==> src/rtl/rgb_cmd_arbiter.sv <==
// rtl/rgb_cmd_arbiter.sv - two-requester round-robin command arbiter feeding the RGB LED state machine
// Optional feature macro: RGB_ARB_SHADOW_EN adds the active-low Shadow mirror of the LED state.
//
// Requester A (host/UART) and requester B (local pattern sequencer) each offer
// one command byte with a valid/ready handshake. Only 'R', 'G' and 'B' are
// forwarded; any other byte is consumed and flagged on Dropped. Each forwarded
// command is followed by GAP idle HOLD cycles so the LED machine can settle.

module rgb_cmd_arbiter #(
  parameter int GAP = 4
) (
  input  logic       Clock,
  input  logic       Reset,
  input  logic [7:0] ReqACmd,
  input  logic       ReqAValid,
  output logic       ReqAReady,
  input  logic [7:0] ReqBCmd,
  input  logic       ReqBValid,
  output logic       ReqBReady,
  output logic [7:0] Cmd,
  output logic       NewCmd,
  output logic       Busy,
`ifdef RGB_ARB_SHADOW_EN
  output logic [2:0] Shadow,
`endif
  output logic       Dropped
);

  localparam logic [7:0] CMD_R = 8'd82;
  localparam logic [7:0] CMD_G = 8'd71;
  localparam logic [7:0] CMD_B = 8'd66;

  // Hold length as the 8-bit value loaded into the counter.
  localparam logic [7:0] GAP_LOAD = GAP[7:0];

  typedef enum logic [1:0] {
    ST_IDLE,
    ST_ISSUE,
    ST_HOLD
  } state_t;

  state_t     state;
  logic       prefer_b;   // set when A won the last transfer, so B wins the next tie
  logic [7:0] hold_cnt;

  logic       grant_a;
  logic       grant_b;
  logic       xfer;
  logic [7:0] xfer_byte;
  logic       xfer_legal;

  function automatic logic is_legal(input logic [7:0] b);
    return (b == CMD_R) || (b == CMD_G) || (b == CMD_B);
  endfunction

  // Grant selection: only in IDLE and out of reset, single valid wins outright,
  // ties are broken by the round-robin pointer. At most one grant per cycle.
  always_comb begin
    grant_a = 1'b0;
    grant_b = 1'b0;
    if (state == ST_IDLE && !Reset) begin
      if (ReqAValid && (!ReqBValid || !prefer_b)) begin
        grant_a = 1'b1;
      end else if (ReqBValid) begin
        grant_b = 1'b1;
      end
    end
  end

  assign ReqAReady  = grant_a;
  assign ReqBReady  = grant_b;
  assign xfer       = grant_a | grant_b;
  assign xfer_byte  = grant_a ? ReqACmd : ReqBCmd;
  assign xfer_legal = is_legal(xfer_byte);

  assign Busy = (state != ST_IDLE);

  // Control FSM with registered Cmd/NewCmd/Dropped, round-robin pointer and hold counter.
  always_ff @(posedge Clock) begin
    if (Reset) begin
      state    <= ST_IDLE;
      prefer_b <= 1'b0;
      hold_cnt <= 8'd0;
      Cmd      <= 8'h00;
      NewCmd   <= 1'b0;
      Dropped  <= 1'b0;
    end else begin
      NewCmd  <= 1'b0;
      Dropped <= 1'b0;
      case (state)
        ST_IDLE: begin
          if (xfer) begin
            // Pointer moves on every transfer, including dropped bytes.
            prefer_b <= grant_a;
            if (xfer_legal) begin
              Cmd    <= xfer_byte;
              NewCmd <= 1'b1;
              state  <= ST_ISSUE;
            end else begin
              // Illegal byte is swallowed; stay in IDLE so the next byte can be taken immediately.
              Dropped <= 1'b1;
            end
          end
        end
        ST_ISSUE: begin
          if (GAP_LOAD == 8'd0) begin
            state <= ST_IDLE;
          end else begin
            hold_cnt <= GAP_LOAD;
            state    <= ST_HOLD;
          end
        end
        ST_HOLD: begin
          // Count down to 1 then leave; never let the counter wrap.
          if (hold_cnt <= 8'd1) begin
            hold_cnt <= 8'd0;
            state    <= ST_IDLE;
          end else begin
            hold_cnt <= hold_cnt - 8'd1;
          end
        end
        default: begin
          state <= ST_IDLE;
        end
      endcase
    end
  end

`ifdef RGB_ARB_SHADOW_EN
  // Active-low LED mirror: toggle the matching bit in the same edge that raises NewCmd.
  always_ff @(posedge Clock) begin
    if (Reset) begin
      Shadow <= 3'b111;
    end else if (state == ST_IDLE && xfer && xfer_legal) begin
      case (xfer_byte)
        CMD_R:   Shadow <= Shadow ^ 3'b100;
        CMD_G:   Shadow <= Shadow ^ 3'b010;
        default: Shadow <= Shadow ^ 3'b001;
      endcase
    end
  end
`endif

endmodule

==> config.mk <==
export PLATFORM = asap7
export DESIGN_NAME = rgb_cmd_arbiter
export DESIGN_NICKNAME = d
export VERILOG_FILES = /design/src/rtl/rgb_cmd_arbiter.sv
export SDC_FILE = /design/constraint.sdc
export NUM_CORES = 1
export LEC_CHECK = 0
export BUFFER_PORTS_ARGS = -buffer_cell BUFx4_ASAP7_75t_R
export CAP_MARGIN = 20
export CORE_MARGIN = 1
export CORE_UTILIZATION = 35
export CORNER = BC
export DETAILED_ROUTE_END_ITERATION = 6
export MAX_ROUTING_LAYER = M5
export RECOVER_POWER = 100
export SETUP_SLACK_MARGIN = 50.0
export SYNTH_ARGS = -nofsm -noshare
export SYNTH_HDL_FRONTEND = slang
export SYNTH_SLANG_ARGS = --single-unit
==> constraint.sdc <==
# times in ps, capacitances in fF
create_clock -name Clock -period 560 [get_ports Clock]
set_clock_uncertainty 20 [all_clocks]
set_input_delay 56 -clock Clock [delete_from_list [all_inputs] [get_ports Clock]]
set_output_delay 56 -clock Clock [all_outputs]
set_load 5 [all_outputs]
==> results of run 1 <==
-- logic make-up after synthesis --
| group | Yosys count | share of synthesized area [%] |
|---|---|---|
| AOI/OAI and AO/OA | 34 | 24.9 |
| xor gates and xnor gates | 1 | 1.03 |
| buffers and inverters | 30 | 8.90 |
| DFF | 21 | 39.3 |
| and+or+nand+nor | 41 | 25.8 |
-- per-layer routing --
metal  vias to the layer above  track usage [%]
M6                           0                -
M3                          58             9.59
M1                         497                -
M7                           -                -
M5                           0             2.77
M4                          18             1.46
M2                         599             11.3
-- flip-flops by register name (all words and copies together) (netlist names) --
name      flops
Cmd           8
hold_cnt      8
state         2
Dropped       1
NewCmd        1
prefer_b      1
-- power groups by stage --
stage | Sequential, W | Clock, W | Combinational (W)
finish | 0.0000574 | 0.0000502 | 0.0000158
global route | 0.0000575 | 0.0000522 | 0.0000164
CTS | 0.0000575 | 0.0000510 | 0.0000162
detailed placement | 0.0000597 | 0 | 0.0000162
global placement | 0.0000597 | 0 | 0.0000160
floorplan | 0.0000597 | 0 | 0.00000911
-- cell usage in the layout (no fill, tap or decap), drive strengths merged --
master,n
AND4,4
OR3,4
OR4,3
XOR2,1
INV,29
NAND2,5
AND2,4
AND3,9
AO21,8
NOR2,7
AOI21,3
NOR3,3
OA21,10
OA211,9
DFFHQN,21
AOI211,3
AO211,1
BUF,36
OR2,2
-- worst min path at each step --
stage | startpoint | endpoint
2_1_floorplan | hold_cnt[7] | hold_cnt[7]
3_3_place_gp | hold_cnt[7] | hold_cnt[7]
3_5_place_dp | Cmd[7] | Cmd[7]
4_1_cts | Reset | hold_cnt[5]
5_1_grt | Reset | hold_cnt[5]
6_report | Reset | hold_cnt[5]
-- cell type report --
class	count	area (um2)	area share, %
multi-input cells	76	7.95	38.5
well taps	48	1.40	6.78
inverters	29	1.27	6.15
flip-flops and latches	21	6.12	29.7
clock buffers	4	0.656	3.18
repair buffers	32	3.24	15.7
-- metrics by stage --
stage	instance area, um2	utilization [%]	power, W	setup slack (ps)
global placement	20.2	46.8	0.0000757	295
floorplan	15.6	-	0.0000688	346
finish	20.6	47.9	0.000123	253
global route	20.6	47.9	0.000126	246
detailed placement	20.2	46.8	0.0000759	293
CTS	20.8	48.4	0.000125	292
==> run_results.csv, run 1 <==
group,metric,value,unit
run_status,status,"complete, no violations",
clock_tree,clk_pin_slew_worst_paths,28,ps
timing,drv_slew,0,
finish,final_nets,183,
critical_path,cp-start-kind,"input pin",
synth,yosys_warnings,1,
critical_path,crit_path_end_kind,"primary output",
detailed_routing,ant_nets,0,
detailed_routing,drtIter0Drc,30,
critical_path,cp.depth,6,
synth,yosys-top-cells-count,"INVx1 (27), DFFHQNx1 (21), OA21x2 (10), AND3x1 (9), OA211x2 (9)",
place,port_buffers,32,
global_route,grt_pass1_vias,1208,
global_route,grt_max_degree,14,
critical_path,cp_num_buf_inv,4,
pwr,p_leak,13.0,nW
global_route,grt_pass1_wl,505,um
critical_path,cpPeakStageDelay,45,ps
pwr,clkPwrFrac,40.7,%
timing,period_minus_slack,307,ps
floorplan,dieWidth,8.67,um
timing,timing.slew.headroom,83.9,%
floorplan,initial_core_util,36.2,%
critical_path,worstPathCellList,"BUFx2, INVx1, OA211x2, NAND2x1, INVx1, BUFx4",
run,maxCapViolations,0,
critical_path,reg2reg_to,"Cmd[2]",
critical_path,r2r_start,"state[0]",
timing,max_freq,3260,MHz
synth,synth.avg_cell_area,0.123,um2
floorplan,rows,24,
pwr,p_int,0.0000965,W
timing,rsz0062_at_grt,"no",
clock_tree,postCtsSetupBuffers,0,
floorplan,dieHeight,8.67,um
critical_path,endpoint,"ReqAReady",
clock_tree,htree_levels,1,
global_route,grt.overflow.total,0,
detailed_routing,wl_m4,18,um
pwr,power_density,5980,mW/mm2
synth,yosysUniqueCellTypes,23,
detailed_routing,via_per_inst,5.58,
clock_tree,clock_latency,36,ps
synth,async_flop_share,0,%
detailed_routing,top_layer_used,"M5",
pwr,peakVddDrop,0.00136,V
detailed_routing,drc_errors,0,
timing,setup_violations,0,
floorplan,ios,33,
pwr,power_frac_comb,12.8,%
detailed_routing,wl_per_cell,1.40,um
clock_tree,cts_tree,"built",
critical_path,worstPathMaxFanout,13,
detailed_routing,wl_m3,133,um
finish,nFillCells,240,
worst_hold_path,holdCritPathClass,"input pin to register",
clock_tree,cts_num_sinks,21,
synth,ys_ff_latch,21,
critical_path,critPathLaunch,"Reset",
timing,fin_tns_setup,0,ps
clock_tree,cts-root-buf,"BUFx2",
synth,synth_area,15.6,um2
clock_tree,cts.repair.resized,0,
pwr,switchingPower,0.0000270,W
critical_path,cpMostUsedCell,"INVx1",
finish,antennaDiodeCount,0,
detailed_routing,dr.pass1.iters,3,
detailed_routing,routed_wirelength,295,um
timing,worstMarginPinSlew,51.7,ps
place,dp.cells,206,
critical_path,critical_path_class,"input pin to primary output",
timing,hold_violations,0,
pwr,p_seq_share,46.5,%
synth,synth.top_cell.area_share,39.3,%
finish,area_growth,32.5,%
clock_tree,clockBufferDepth,2,
critical_path,critPathTopFamily,"buffers and inverters",
finish,layoutNonFillerInstCount,210,
place,dpl.hpwl,243,um
synth,postSynthCellCount,127,
synth,synth.most_common_cell,"INVx1",
timing,hold_ws,21.4,ps
synth,synthTopCellsByArea,"DFFHQNx1 (39%), INVx1 (7.6%), OA211x2 (6.7%), OA21x2 (6.6%), AND3x1 (5.1%)",
synth,synthFlopType,"DFFHQNx1",
floorplan,core,43.0,um2
critical_path,critPathSlowestCell,"OA211x2",
critical_path,r2r_cells,7,
critical_path,arrival,231,ps
detailed_routing,vias,1172,
timing,period_share,54.8,%
synth,synth-seq-area-share,39.3,%
critical_path,reg2reg_slack,337,ps
finish,layout-drive-gt1-share,38.9,%
clock_tree,numCtsBuffers,3,
critical_path,crit_required,484,ps
detailed_routing,wl_m2,128,um
clock_tree,cts_hold_buffers,0,
global_route,track_usage,6.68,%
place,gp_congestion,0.537,
worst_hold_path,min_path_cells,2,
synth,synth_nets,147,
synth,synth_area_leader_cell,"DFFHQNx1",
floorplan,dieArea,75.2,um2
pwr,sw_frac_of_total,21.9,%
(Power assumes the default switching activity.)
==> run 2: changes to the inputs <==
- clock period: 560 -> 310 ps (I/O delays scaled with it)
==> run 2 against run 1 <==
Effect of this change: combinational power grew 81%; worst hold slack got worse by 13 ps; first-iteration DRC count fell by 53%; routed wire length grew 0.68%; flip-flop and latch count unchanged; die area unchanged; largest cell class unchanged.
==> run_results.csv, run 2 (synthesis results as in run 1) <==
group,metric,value,unit
run_status,status,"complete, no violations",
finish,fin_util,47.6,%
timing,period_minus_slack,269,ps
finish,seqCellArea,6.12,um2
clock_tree,clock_latency,35,ps
floorplan,dieHeight,8.67,um
place,gp_congestion,0.555,
critical_path,reg2reg_to,"Cmd[2]",
finish,reg_top3,"Cmd (8), hold_cnt (8), state (2)",
critical_path,r2r_start,"state[0]",
finish,nFillCells,236,
finish,final_nets,184,
critical_path,critPathSlowestCell,"OA211x2",
timing,worstMarginPinSlew,53.0,ps
critical_path,cpPeakStageDelay,45,ps
detailed_routing,ant_nets,0,
detailed_routing,routed_wirelength,297,um
worst_hold_path,min_path_cells,3,
pwr,p_leak,12.8,nW
global_route,grt_max_degree,14,
finish,multi_input_area,7.95,um2
clock_tree,cts-root-buf,"BUFx2",
clock_tree,cts_num_sinks,21,
timing,hold_violations,0,
critical_path,arrival,218,ps
clock_tree,clk_pin_slew_worst_paths,26,ps
clock_tree,postCtsSetupBuffers,0,
timing,drv_slew,0,
timing,period_share,86.7,%
critical_path,crit_required,259,ps
pwr,peakVddDrop,0.00247,V
critical_path,cp_num_buf_inv,5,
floorplan,rows,24,
critical_path,critical_path_class,"input pin to primary output",
floorplan,ios,33,
finish,layout-drive-gt1-share,39.3,%
finish,antennaDiodeCount,0,
floorplan,core,43.0,um2
detailed_routing,wl_per_cell,1.41,um
critical_path,cp-start-kind,"input pin",
detailed_routing,via_per_inst,5.55,
place,port_buffers,32,
worst_hold_path,holdCritPathClass,"input pin to register",
clock_tree,htree_levels,1,
finish,layoutNonFillerInstCount,211,
clock_tree,numCtsBuffers,3,
finish,layout_common_cells,"BUFx4 (31), INVx1 (29), DFFHQNx1 (21)",
run,maxCapViolations,0,
critical_path,worstPathCellList,"BUFx2, BUFx2, INVx1, OA211x2, NAND2x1, INVx1, BUFx4",
detailed_routing,drc_errors,0,
pwr,power_density,9720,mW/mm2
detailed_routing,drtIter0Drc,14,
critical_path,reg2reg_slack,89,ps
floorplan,dieArea,75.2,um2
timing,setup_violations,0,
clock_tree,cts_tree,"built",
detailed_routing,dr.pass1.iters,2,
timing,timing.slew.headroom,83.4,%
place,dp.cells,206,
timing,max_freq,3720,MHz
critical_path,worstPathMaxFanout,13,
critical_path,critPathTopFamily,"buffers and inverters",
detailed_routing,vias,1171,
finish,layout_commonest_cell,"BUFx4",
global_route,track_usage,6.65,%
critical_path,r2r_cells,7,
timing,rsz0062_at_grt,"no",
worst_hold_path,min_to,"hold_cnt[5]",
finish,area_growth,31.7,%
clock_tree,clockBufferDepth,2,
global_route,grt_pass1_wl,497,um
critical_path,crit_path_end_kind,"primary output",
global_route,grt.overflow.total,0,
floorplan,dieWidth,8.67,um
pwr,power,0.000199,W
place,dpl.hpwl,243,um
global_route,grt_pass1_vias,1152,
floorplan,initial_core_util,36.2,%
timing,fin_tns_setup,0,ps
worst_hold_path,hp-start,"Reset",
run 2: changes by cell type in the layout (fill, tap and decap cells not counted):
cell,before,now
BUFx2,4,5
BUFx12,0,1
BUFx24,1,0
run 2: worst register-to-register path: stages, from the launching register on:
cell and delay, ps:
DFFHQNx1 54, AND2x2 28, INVx1 11, OR3x1 30, INVx1 9, AND4x1 26, OA211x2 23, AO21x1 12
run 2: cell type report:
class,count,share of cell area (%)
clock buffers,4,2.20
flip-flops and latches,21,29.9
multi-input cells,76,38.8
inverters,29,6.19
repair buffers,33,16.1
well taps,48,6.83
run 2: through the flow:
stage                     hold WS, ps  cell area [um2]  setup WS (ps)
after floorplan                  15.1             15.6           96.1
after global placement           21.4             20.2           80.2
after detailed placement         21.5             20.2           75.8
after CTS                        6.05             20.7           71.3
after global routing             9.31             20.5           33.7
final                            8.55             20.5           41.3
run 2: worst max-delay path by stage:
stage / end / slack, ps / from / depth (start not counted)
3_5_place_dp: Cmd[4] / 76 / Reset / 7
4_1_cts: ReqBReady / 71 / state[0] / 5
6_report: ReqAReady / 41 / Reset / 7
3_3_place_gp: Cmd[4] / 80 / Reset / 7
2_1_floorplan: Cmd[0] / 96 / state[1] / 7
5_1_grt: ReqAReady / 34 / Reset / 7
run 2: power by group:
part	leakage (nW)	switching [W]	internal (W)	total [W]
registers	3.45	0.000000883	0.000103	0.000104
clock network	0.359	0.0000320	0.0000350	0.0000670
logic	9.01	0.0000132	0.0000154	0.0000286
run 2: timing repair:
item / 4_1_cts / 5_1_grt
gates resized for setup: 0 / 0
endpoints found under the hold margin: 7 / 0
hold buffers: 1 / 0
run 2: per-layer routing:
| layer | share of wire [%] | routed length [um] | global-route usage (%) | up-vias |
|---|---|---|---|---|
| M7 | 0 | 0 | - | - |
| M6 | 0 | 0 | - | 0 |
| M2 | 41 | 122 | 10.7 | 601 |
| M5 | 5.1 | 15 | 2.66 | 0 |
| M4 | 6.7 | 20 | 2.11 | 18 |
| M1 | - | - | - | 499 |
| M3 | 47 | 139 | 9.63 | 53 |
